**config.mk**
```make
export PLATFORM = ihp-sg13g2
export DESIGN_NAME = ro_mem_burst_responder
export DESIGN_NICKNAME = d
export VERILOG_FILES = /design/src/rtl/ro_mem_burst_responder.sv
export SDC_FILE = /design/constraint.sdc
export NUM_CORES = 1
export LEC_CHECK = 0
export BUFFER_PORTS_ARGS = -buffer_cell sg13g2_buf_2
export CAP_MARGIN = 20
export CORE_UTILIZATION = 45
export DETAILED_ROUTE_END_ITERATION = 8
export GPL_ROUTABILITY_DRIVEN = 0
export GPL_TIMING_DRIVEN = 0
export PLACE_DENSITY = 0.88
export SLEW_MARGIN = 25
export SYNTH_ARGS = -nofsm -noshare
export SYNTH_HDL_FRONTEND = slang
export SYNTH_SLANG_ARGS = --single-unit
```
**constraint.sdc**
```tcl
create_clock -name clk -period 3.3 [get_ports clk]
set_clock_uncertainty 0.1 [all_clocks]
set_input_delay 0.33 -clock clk [delete_from_list [all_inputs] [get_ports clk]]
set_output_delay 0.33 -clock clk [all_outputs]
set_load 0.02 [all_outputs]
```
**src/rtl/ro_mem_burst_responder.sv**
```systemverilog
// Read-only burst responder: acks one aligned burst, reads rlen+1 words from a synchronous SRAM, streams them back.
// Optional performance counters are built when RO_MEM_RESP_PERF_EN is defined.
module ro_mem_burst_responder #(
  parameter int MEM_ADDR_W   = 14,
  parameter int READ_LATENCY = 1,
  parameter int MAX_RLEN_W   = 5
) (
  input  logic                  clk,
  input  logic                  rst_n,
  input  logic                  request,
  input  logic [29:0]           addr,
  input  logic [MAX_RLEN_W-1:0] rlen,
  output logic                  ack,
  output logic                  rvalid,
  output logic [31:0]           rdata,
  output logic                  sram_en,
  output logic [MEM_ADDR_W-1:0] sram_addr,
  input  logic [31:0]           sram_rdata,
  output logic                  busy,
  output logic [31:0]           perf_bursts,
  output logic [31:0]           perf_words
);

  typedef enum logic [1:0] {IDLE, ISSUE, DRAIN} state_t;

  state_t                  state, state_next;
  logic [29:0]             base, rlen_ext, word_addr;
  logic [MAX_RLEN_W-1:0]   len, issue_cnt;
  logic [READ_LATENCY-1:0] vpipe, vpipe_older;
  logic                    pending;
  logic                    unused_addr_hi;

  assign rlen_ext       = {{(30-MAX_RLEN_W){1'b0}}, rlen};
  assign word_addr      = base + {{(30-MAX_RLEN_W){1'b0}}, issue_cnt};
  assign sram_addr      = word_addr[MEM_ADDR_W-1:0];
  assign unused_addr_hi = ^word_addr[29:MEM_ADDR_W];

  // Reads still in flight other than the one being presented this cycle.
  always_comb begin
    vpipe_older                 = vpipe;
    vpipe_older[READ_LATENCY-1] = 1'b0;
  end
  assign pending = |vpipe_older;

  // The SRAM output register is the data stage; rvalid is the registered pipeline tail.
  assign rvalid = vpipe[READ_LATENCY-1];
  assign rdata  = rvalid ? sram_rdata : 32'h0;
  assign busy   = (state != IDLE);

  always_comb begin
    state_next = state;
    ack        = 1'b0;
    sram_en    = 1'b0;
    case (state)
      IDLE: begin
        if (request) begin
          ack        = 1'b1;
          state_next = ISSUE;
        end
      end
      ISSUE: begin
        sram_en = 1'b1;
        if (issue_cnt == len) state_next = DRAIN;
      end
      DRAIN: begin
        if (!pending) state_next = IDLE;
      end
      default: state_next = IDLE;
    endcase
  end

  always_ff @(posedge clk or negedge rst_n) begin
    if (!rst_n) begin
      state     <= IDLE;
      base      <= '0;
      len       <= '0;
      issue_cnt <= '0;
      vpipe     <= '0;
    end else begin
      state <= state_next;
      if (ack) begin
        base      <= addr & ~rlen_ext;
        len       <= rlen;
        issue_cnt <= '0;
      end else if (sram_en) begin
        issue_cnt <= issue_cnt + 1'b1;
      end
      vpipe[0] <= sram_en;
      for (int i = 1; i < READ_LATENCY; i++) vpipe[i] <= vpipe[i-1];
    end
  end

`ifdef RO_MEM_RESP_PERF_EN
  always_ff @(posedge clk or negedge rst_n) begin
    if (!rst_n) begin
      perf_bursts <= '0;
      perf_words  <= '0;
    end else begin
      if (ack)    perf_bursts <= perf_bursts + 32'd1;
      if (rvalid) perf_words  <= perf_words + 32'd1;
    end
  end
`else
  assign perf_bursts = '0;
  assign perf_words  = '0;
`endif

`ifndef SYNTHESIS
  logic [MAX_RLEN_W:0] rv_cnt, rv_total, burst_words;

  always_ff @(posedge clk or negedge rst_n) begin
    if (!rst_n)      rv_cnt <= '0;
    else if (ack)    rv_cnt <= '0;
    else if (rvalid) rv_cnt <= rv_cnt + 1'b1;
  end

  assign rv_total    = rv_cnt + {{MAX_RLEN_W{1'b0}}, rvalid};
  assign burst_words = {1'b0, len} + 1'b1;

  a_no_ack_busy: assert property (@(posedge clk) disable iff (!rst_n) ack |-> !busy);
  a_rlen_pow2:   assert property (@(posedge clk) disable iff (!rst_n) ack |-> ((rlen & (rlen + 1'b1)) == '0));
  a_word_count:  assert property (@(posedge clk) disable iff (!rst_n)
                   (state == DRAIN && state_next == IDLE) |-> (rv_total == burst_words));
  a_req_held:    assert property (@(posedge clk) disable iff (!rst_n) (request && !ack) |=> request);
`endif

endmodule
```
==> results.json, run 1 <==
{
  "rsz0062_at_grt": "no",
  "critical_path_class": "flip-flop to primary output",
  "crit_fanout": 8,
  "ctsLongestPathBuffers": 2,
  "drv_fanout": 0,
  "cts_tree": "built",
  "num-nets-final": 515,
  "drive_gt1_frac": 0.266,
  "grt_pass1_wl_mm": 14.3,
  "p_switching_mw": 0.639,
  "synth_warnings": 1,
  "finalCritPeriodShare": 0.660,
  "synth_most_common_cell": "buf_1",
  "ys_ff_latch": 27,
  "status": "completed",
  "initial_utilization": 0.464,
  "clkPwrFrac": 0.072,
  "wl_per_cell_um": 22.2,
  "worstMarginPinSlew_ps": 223,
  "rrSetupSlack_ps": 1830,
  "via_count": 1919,
  "final_max_slew_viol_count": 0,
  "end_kind": "primary output",
  "cts.clk_slew.worst_paths_ps": 50,
  "total_power_mw": 1.74,
  "maxCapViolations": 0,
  "diodes": 0,
  "finalNonFillerCells": 444,
  "dpl.hpwl_mm": 8.88,
  "holdCritPathClass": "input pin to flip-flop",
  "cts_sinks": 27,
  "core_um2": 7680,
  "finalHoldViolCount": 0,
  "power_leakage_nw": 192,
  "fill_cells": 387,
  "dp_cells": 438,
  "fmax_ghz": 0.459,
  "yosys-top-cells-area": "dfrbpq_1, buf_1, and2_1, xnor2_1, mux2_1",
  "r2r_end": "base[7]$_DFFE_PN0P_",
  "p_int_mw": 1.10,
  "grt_max_degree": 9,
  "die_y_um": 124,
  "synthCells": 258,
  "cts_buffers": 5,
  "cp.arrival_ps": 1750,
  "ys.flop_type": "dfrbpq_1",
  "p_per_area_nw_per_um2": 339,
  "crit-reg2reg-launch": "state[0]$_DFFE_PN0P_",
  "worst_setup_path_start_kind": "flip-flop",
  "cts_setup_buffers": 0,
  "rr_worst_depth": 9,
  "port_buffers": 103,
  "post_cts_resized": 0,
  "seqPwrFrac": 0.416,
  "grt_pass1_vias": 1922,
  "swShare": 0.367,
  "antenna_left": 0,
  "antenna_found_initial": 0,
  "whs_path_depth": 3,
  "relSlewSlack": 0.911,
  "io_pins": 184,
  "grt_use_total": 0.0852,
  "cts-hold-fix-buffers": 0,
  "synth_area_um2": 3560,
  "clock_latency_ps": 200,
  "finalSetupViolCount": 0,
  "period_needed_ps": 2180,
  "ys_types": 28,
  "synth_top_area_frac": 0.371,
  "synth-seq-area-share": 0.371,
  "route.detailed.drc": 0,
  "viasPerCell": 4.32,
  "avgSynthCellArea_um2": 13.8,
  "die_x_um": 124,
  "wirelength_mm": 9.85,
  "holdPathEnd": "base[11]$_DFFE_PN0P_",
  "synthToLayoutAreaGrowth_pct": 44.1,
  "ir_drop_mv": 3.45,
  "finish.utilization": 0.669,
  "root_buffer": "buf_4",
  "gr-total-overflow": 0,
  "die_area_um2": 15400,
  "htreeDepth": 2,
  "tap_cells": 0,
  "hp-start": "addr[11]",
  "setup_tns_ps": 0,
  "cp.required_ps": 2870,
  "combPwrFrac": 0.512,
  "synth.largest_area_cell": "dfrbpq_1",
  "synth_common_cells": "buf_1, and2_1, dfrbpq_1",
  "fp-row-count": 23,
  "drt_pass1_iterations": 4,
  "drt-initial-drc-count": 90
}
[layout by cell type (no fill, tap or decap), types with 2 or more instances in the layout]
cell,n
nand3_1,4
buf_4,6
buf_2,105
mux2_1,10
nand4_1,2
nand2_1,17
xor2_1,10
tielo,64
or2_1,4
nor2_1,8
a21o_1,2
o21ai_1,16
nor3_1,6
inv_1,9
a21oi_1,3
nand2b_1,6
a221oi_1,3
xnor2_1,14
nor4_2,3
buf_1,85
dfrbpq_1,27
and2_1,34
[worst max-delay path, stage by stage (launching register included)]
cell      delay, ps
dfrbpq_1        220
buf_16           90
buf_1           160
a22oi_1         150
or2_1           160
a21o_1          120
buf_4            80
buf_1           160
nor4_2          180
xor2_1          140
buf_2           120
[worst max-delay path by stage]
stage                              from             to  slack, ps  depth (start not counted)
4_1_cts        issue_cnt[0]$_DFFE_PN0P_  sram_addr[12]       1120                         10
6_report       issue_cnt[0]$_DFFE_PN0P_  sram_addr[12]       1120                         10
2_1_floorplan  issue_cnt[0]$_DFFE_PN0P_  sram_addr[12]       1810                          7
3_3_place_gp   issue_cnt[0]$_DFFE_PN0P_  sram_addr[12]       1710                          8
5_1_grt        issue_cnt[0]$_DFFE_PN0P_  sram_addr[10]        990                         10
3_5_place_dp   issue_cnt[0]$_DFFE_PN0P_  sram_addr[12]       1350                         10
[state kept, by name, summed over array words and instances (netlist names)]
name,cells
len,5
rvalid,1
issue_cnt,5
state,2
base,14
[routing by layer]
| metal | track usage | wire, µm | vias up | share of wire |
|---|---|---|---|---|
| Metal2 | 0.212 | 5170 | 802 | 0.52 |
| Metal1 | - | - | 1091 | - |
| Metal3 | 0.138 | 4580 | 26 | 0.46 |
| Metal4 | 0 | 105 | 0 | 0.011 |
| Metal5 | 0 | 0 | - | 0 |
[stage by stage]
stage | worst slack [ps] | instance area (µm²) | hold slack [ps]
detailed placement | 1350 | 5060 | 218
global route | 991 | 5130 | 184
floorplan | 1810 | 4020 | 190
CTS | 1120 | 5130 | 182
finish | 1120 | 5130 | 191
global placement | 1710 | 4960 | 207
[logic make-up (layout without fill, tap and decap cells)]
logic type	after synthesis	after routing	share of synthesized area
AOI/OAI and AO/OA	25	25	0.0708
xor gates and xnor gates	24	24	0.0978
DFF	27	27	0.371
and+or+nand+nor	86	86	0.220
muxes	10	10	0.0509
buffers and inverters	85	208	0.187
other	1	64	0.00204
[power groups by stage]
stage,logic (mW),registers [mW],clock network [mW]
3_3_place_gp,0.852,0.724,0
5_1_grt,0.969,0.738,0.141
6_report,0.892,0.724,0.125
3_5_place_dp,0.890,0.732,0
2_1_floorplan,0.593,0.713,0
4_1_cts,0.893,0.725,0.128
[cell type report]
class / count / area [µm²] / area share
Sequential cell: 27 / 1320 / 0.258
Tie cell: 64 / 464 / 0.0905
Inverter: 9 / 50.8 / 0.00989
Multi-Input combinational cell: 145 / 1570 / 0.305
Clock inverter: 1 / 5.44 / 0.00106
Timing Repair Buffer: 117 / 1040 / 0.202
Buffer: 76 / 617 / 0.120
Clock buffer: 5 / 72.6 / 0.0141
(Power assumes the default switching activity.)
==> inputs of run 2 (changes only) <==
--- a/config.mk
+++ b/config.mk
@@ -7,11 +7,11 @@
 export LEC_CHECK = 0
 export BUFFER_PORTS_ARGS = -buffer_cell sg13g2_buf_2
 export CAP_MARGIN = 20
-export CORE_UTILIZATION = 45
+export CORE_UTILIZATION = 38
 export DETAILED_ROUTE_END_ITERATION = 8
 export GPL_ROUTABILITY_DRIVEN = 0
 export GPL_TIMING_DRIVEN = 0
-export PLACE_DENSITY = 0.88
+export PLACE_DENSITY = 0.79
 export SLEW_MARGIN = 25
 export SYNTH_ARGS = -nofsm -noshare
 export SYNTH_HDL_FRONTEND = slang
==> constraint.sdc (replaced) <==
create_clock -name clk -period 1.85 [get_ports clk]
set_clock_uncertainty 0.1 [all_clocks]
set_input_delay 0.185 -clock clk [delete_from_list [all_inputs] [get_ports clk]]
set_output_delay 0.185 -clock clk [all_outputs]
set_load 0.02 [all_outputs]
==> results.json, run 2 (synthesis gave the netlist of run 1 again) <==
{
  "antenna_found_initial": 0,
  "cts.clk_slew.worst_paths_ps": 50,
  "final_area_um2": 5210,
  "final_max_slew_viol_count": 0,
  "drt-metal2-wl_mm": 4.95,
  "cp.required_ps": 1560,
  "dpl_cell_area_um2": 5060,
  "core_um2": 9120,
  "die_area_um2": 17400,
  "highest_layer": "Metal4",
  "top_regs": "base: 14 flops, issue_cnt: 5 flops, len: 5 flops",
  "clkPwrFrac": 0.070,
  "wl_metal3_mm": 4.43,
  "fmax_ghz": 0.575,
  "p_switching_mw": 1.14,
  "dpl.hpwl_mm": 8.56,
  "dp_cells": 438,
  "cts_tree": "built",
  "seqPwrFrac": 0.411,
  "route.detailed.drc": 0,
  "htreeDepth": 2,
  "clock_latency_ps": 200,
  "combPwrFrac": 0.519,
  "initial_utilization": 0.391,
  "drv_fanout": 0,
  "end_kind": "primary output",
  "grt_max_degree": 9,
  "final_cell_mix": "buf_2, buf_1, tielo",
  "diodes": 0,
  "p_int_mw": 2.01,
  "metal4_length_um": 263,
  "setup_tns_ps": 0,
  "critical_path_class": "flip-flop to primary output",
  "num-nets-final": 519,
  "drt_pass1_iterations": 4,
  "power_leakage_nw": 268,
  "fp-row-count": 25,
  "finalSetupViolCount": 0,
  "drt-initial-drc-count": 85,
  "drive_gt1_frac": 0.275,
  "cts-hold-fix-buffers": 0,
  "crit_fanout": 8,
  "finalCritPeriodShare": 0.940,
  "gr-total-overflow": 0,
  "viasPerCell": 4.29,
  "maxCapViolations": 0,
  "cts_sinks": 27,
  "relSlewSlack": 0.902,
  "ctsLongestPathBuffers": 2,
  "ir_drop_mv": 6.97,
  "regMostFlops": "base",
  "die_y_um": 132,
  "die_x_um": 132,
  "cts_buffers": 5,
  "antenna_left": 0,
  "port_buffers": 103,
  "crit_path_top_delay_cell": "dfrbpq_1",
  "layout_commonest_cell": "buf_2",
  "wirelength_mm": 9.64,
  "tap_cells": 0,
  "finish.utilization": 0.571,
  "holdCritPathClass": "input pin to flip-flop",
  "swShare": 0.362,
  "p_per_area_nw_per_um2": 605,
  "period_needed_ps": 1740,
  "synthToLayoutAreaGrowth_pct": 46.1,
  "worstMarginPinSlew_ps": 246,
  "io_pins": 184,
  "critPathMostFrequentCell": "buf_2",
  "slowest_delay_ps": 180,
  "grt_pass1_vias": 1929,
  "wl_per_cell_um": 21.5,
  "total_power_mw": 3.15,
  "grt_pass1_wl_mm": 14.0,
  "finalNonFillerCells": 448,
  "worst_setup_path_start_kind": "flip-flop",
  "largest_reg_flops": 14,
  "root_buffer": "buf_4",
  "cp.arrival_ps": 1450,
  "rsz0062_at_grt": "no",
  "status": "completed",
  "via_count": 1920,
  "crit_chain": "buf_2, buf_2, or2_1, a221oi_1, a21o_1, buf_4, buf_8, nor4_2, xor2_1, buf_2",
  "grt_use_total": 0.0728,
  "finalHoldViolCount": 0
}
## run 2: cell count changes in the layout (fill, tap and decap cells not counted)
cell,previous run,this run
buf_4,6,7
buf_2,105,106
dfrbpq_1,27,26
dfrbpq_2,0,1
buf_8,1,3
## run 2: per-stage QoR
step,hold slack (ps),setup WS (ps)
global placement,206,407
CTS,39.7,13.5
detailed placement,218,46.6
finish,40.4,111
floorplan,181,500
global route,39.5,9.21
## run 2: per-layer routing
layer / vias to the layer above / global-route usage
Metal2: 776 / 0.180
Metal4: 0 / 0
Metal3: 39 / 0.118
Metal1: 1105 / -
Metal5: - / 0
## run 2: power groups by stage
stage / registers [mW] / logic [mW] / clock network, mW
2_1_floorplan: 1.27 / 1.06 / 0
3_5_place_dp: 1.30 / 1.58 / 0
4_1_cts: 1.29 / 1.60 / 0.223
3_3_place_gp: 1.29 / 1.52 / 0
5_1_grt: 1.32 / 1.79 / 0.243
6_report: 1.29 / 1.64 / 0.220
## run 2: final timing paths
path | start | cells past startpoint | slack [ps] | to
max in group asynchronous | rst_n | 3 | 1090 | base[0]$_DFFE_PN0P_
min in group asynchronous | rst_n | 2 | 260 | base[8]$_DFFE_PN0P_
worst min register to register | base[0]$_DFFE_PN0P_ | 2 | 230 | base[0]$_DFFE_PN0P_
worst min-delay path | addr[11] | 3 | 40 | base[11]$_DFFE_PN0P_
worst max register to register | state[1]$_DFFE_PN0P_ | 9 | 430 | base[7]$_DFFE_PN0P_
worst max-delay path | issue_cnt[2]$_DFFE_PN0P_ | 10 | 110 | sram_addr[13]
## run 2: timing repair
| item | in CTS | in global routing |
|---|---|---|
| pin swaps | 3 | 7 |
| hold endpoints to repair | 0 | 0 |
| gates resized for setup | 5 | 5 |
| setup buffers | 2 | 2 |
| endpoints found under the setup margin | 9 | 8 |
| gates cloned | 0 | 0 |
## run 2: final cells by class
cell class | count | area, µm²
Buffer | 76 | 617
Clock inverter | 1 | 5.44
Inverter | 9 | 50.8
Sequential cell | 27 | 1320
Timing Repair Buffer | 121 | 1110
Fill cell | 558 | 3910
Clock buffer | 5 | 72.6
Multi-Input combinational cell | 145 | 1570
Tie cell | 64 | 464
## run 2: worst max-delay path, delay by kind of cell (launching register included)
kind	cells	cell delay, ps
and+or+nand+nor	2	260
AOI/OAI and AO/OA	2	210
buffers and inverters	5	470
xor gates and xnor gates	1	140
DFF	1	180
==> inputs of run 3 (changes only) <==
--- a/config.mk
+++ b/config.mk
@@ -12,7 +12,7 @@
 export GPL_ROUTABILITY_DRIVEN = 0
 export GPL_TIMING_DRIVEN = 0
 export PLACE_DENSITY = 0.79
-export SLEW_MARGIN = 25
+export SETUP_SLACK_MARGIN = 0.2
 export SYNTH_ARGS = -nofsm -noshare
 export SYNTH_HDL_FRONTEND = slang
 export SYNTH_SLANG_ARGS = --single-unit
==> results.json, run 3 (synthesis gave the netlist of run 1 again) <==
{
  "worst-path-stages": 11,
  "ctsLongestPathBuffers": 2,
  "clkPwrFrac": 0.067,
  "maxCapViolations": 0,
  "finalWorstSetupSlack_ps": 135,
  "power_leakage_nw": 261,
  "worst_setup_path_start_kind": "flip-flop",
  "tap_cells": 0,
  "route.detailed.drc": 0,
  "grt_pass1_vias": 1960,
  "viasPerCell": 4.31,
  "status": "completed",
  "cts-hold-fix-buffers": 0,
  "wl_per_cell_um": 21.8,
  "swShare": 0.359,
  "rsz0062_at_grt": "yes",
  "fp-row-count": 25,
  "whs_path_depth": 3,
  "die_area_um2": 17400,
  "drt_pass1_iterations": 4,
  "grt_use_total": 0.0734,
  "port_buffers": 103,
  "finish.utilization": 0.590,
  "relSlewSlack": 0.903,
  "cp.arrival_ps": 1430,
  "path_buf_inv": 6,
  "final_area_um2": 5380,
  "rr_worst_depth": 9,
  "dpl.hpwl_mm": 8.56,
  "regMostFlops": "base",
  "finalSetupViolCount": 0,
  "finalCritPeriodShare": 0.927,
  "drv_fanout": 0,
  "holdCritPathClass": "input pin to flip-flop",
  "period_needed_ps": 1710,
  "htreeDepth": 2,
  "wirelength_mm": 9.90,
  "layout_commonest_cell": "buf_2",
  "initial_utilization": 0.391,
  "synthToLayoutAreaGrowth_pct": 50.9,
  "critPathMostFrequentCell": "buf_16",
  "setup_tns_ps": 0,
  "seqPwrFrac": 0.398,
  "num-nets-final": 526,
  "largest_reg_flops": 14,
  "ir_drop_mv": 6.95,
  "hp-start": "addr[11]",
  "crit_chain": "buf_16, buf_16, a22oi_1, or2_1, a21o_1, buf_8, buf_16, buf_1, nor3_2, xnor2_1, buf_2",
  "p_per_area_nw_per_um2": 606,
  "finalHoldViolCount": 0,
  "fmax_ghz": 0.583,
  "worstMarginPinSlew_ps": 244,
  "p_switching_mw": 1.17,
  "die_x_um": 132,
  "drive_gt1_frac": 0.286,
  "drt-metal2-wl_mm": 5.31,
  "diodes": 0,
  "combPwrFrac": 0.535,
  "io_pins": 184,
  "critical_path_class": "flip-flop to primary output",
  "total_power_mw": 3.26,
  "end_kind": "primary output",
  "cts.clk_slew.worst_paths_ps": 50,
  "crit-reg2reg-launch": "state[1]$_DFFE_PN0P_",
  "dpl_cell_area_um2": 5060,
  "gr-total-overflow": 0,
  "holdPathEnd": "base[11]$_DFFE_PN0P_",
  "cp_top_family": "buffers and inverters",
  "rrSetupSlack_ps": 590,
  "slowest_delay_ps": 210,
  "crit_path_top_delay_cell": "dfrbpq_2",
  "antenna_found_initial": 0,
  "r2r_end": "base[7]$_DFFE_PN0P_",
  "cts_tree": "built",
  "p_int_mw": 2.09,
  "die_y_um": 132,
  "cp.required_ps": 1560,
  "cts_buffers": 5,
  "via_count": 1959,
  "drt-initial-drc-count": 89,
  "grt_max_degree": 9,
  "final_max_slew_viol_count": 0,
  "dp_cells": 438,
  "fin_hold_ws_ps": 43.2,
  "cts_sinks": 27,
  "root_buffer": "buf_4",
  "wl_metal3_mm": 4.49,
  "clock_latency_ps": 200,
  "metal4_length_um": 105,
  "top_regs": "base: 14 flops, issue_cnt: 5 flops, len: 5 flops",
  "final_cell_mix": "buf_2, buf_1, tielo",
  "pre_cts_slack_ps": 46.6,
  "fill_cells": 543,
  "highest_layer": "Metal4",
  "core_um2": 9120,
  "finalNonFillerCells": 455,
  "grt_pass1_wl_mm": 14.1,
  "crit_fanout": 8,
  "antenna_left": 0
}
## run 3: cell types whose count changed in the layout (fill, tap and decap cells not counted)
| cell | delta |
|---|---|
| buf_8 | +1 |
| buf_16 | +2 |
| nor3_1 | -3 |
| nor2b_1 | -1 |
| buf_1 | +4 |
| nor3_2 | +3 |
| nor2b_2 | +1 |
## run 3: repair_timing
item / CTS / global route
gates resized for setup: 16 / 8
setup buffers: 5 / 6
pin swaps: 12 / 10
cloned: 0 / 0
endpoints found under the setup margin: 10 / 10
## run 3: layout make-up
cell class                 instances  area (µm²)  share of cell area
buffer                            76         628               0.117
tie                               64         464              0.0864
multi-input combinational        145        1590               0.296
timing repair buffer             128        1240               0.231
inverter                           9        50.8             0.00945
sequential                        27        1320               0.246
clock buffer                       5        72.6              0.0135
clock inverter                     1        5.44             0.00101
## run 3: worst max path at each step
stage / start / endpoint
after floorplan: issue_cnt[0]$_DFFE_PN0P_ / sram_addr[12]
after global placement: issue_cnt[0]$_DFFE_PN0P_ / sram_addr[12]
after detailed placement: issue_cnt[0]$_DFFE_PN0P_ / sram_addr[12]
after CTS: issue_cnt[0]$_DFFE_PN0P_ / sram_addr[13]
after global routing: issue_cnt[0]$_DFFE_PN0P_ / sram_addr[13]
final: issue_cnt[0]$_DFFE_PN0P_ / sram_addr[11]
## run 3: tightest hold or removal path: stages
cell and delay (ps):
buf_2 60, nand2_1 30, o21ai_1 40
## run 3: power by group through the flow
stage | combinational (mW) | clock, mW | sequential [mW]
floorplan | 1.06 | 0 | 1.27
global placement | 1.52 | 0 | 1.29
detailed placement | 1.58 | 0 | 1.30
CTS | 1.69 | 0.223 | 1.29
global route | 1.89 | 0.243 | 1.32
finish | 1.74 | 0.217 | 1.30
## run 3: metal layers
layer / GRT usage / vias to the layer above
Metal5: 0 / -
Metal4: 0 / 0
Metal3: 0.117 / 32
Metal2: 0.184 / 809
Metal1: - / 1118
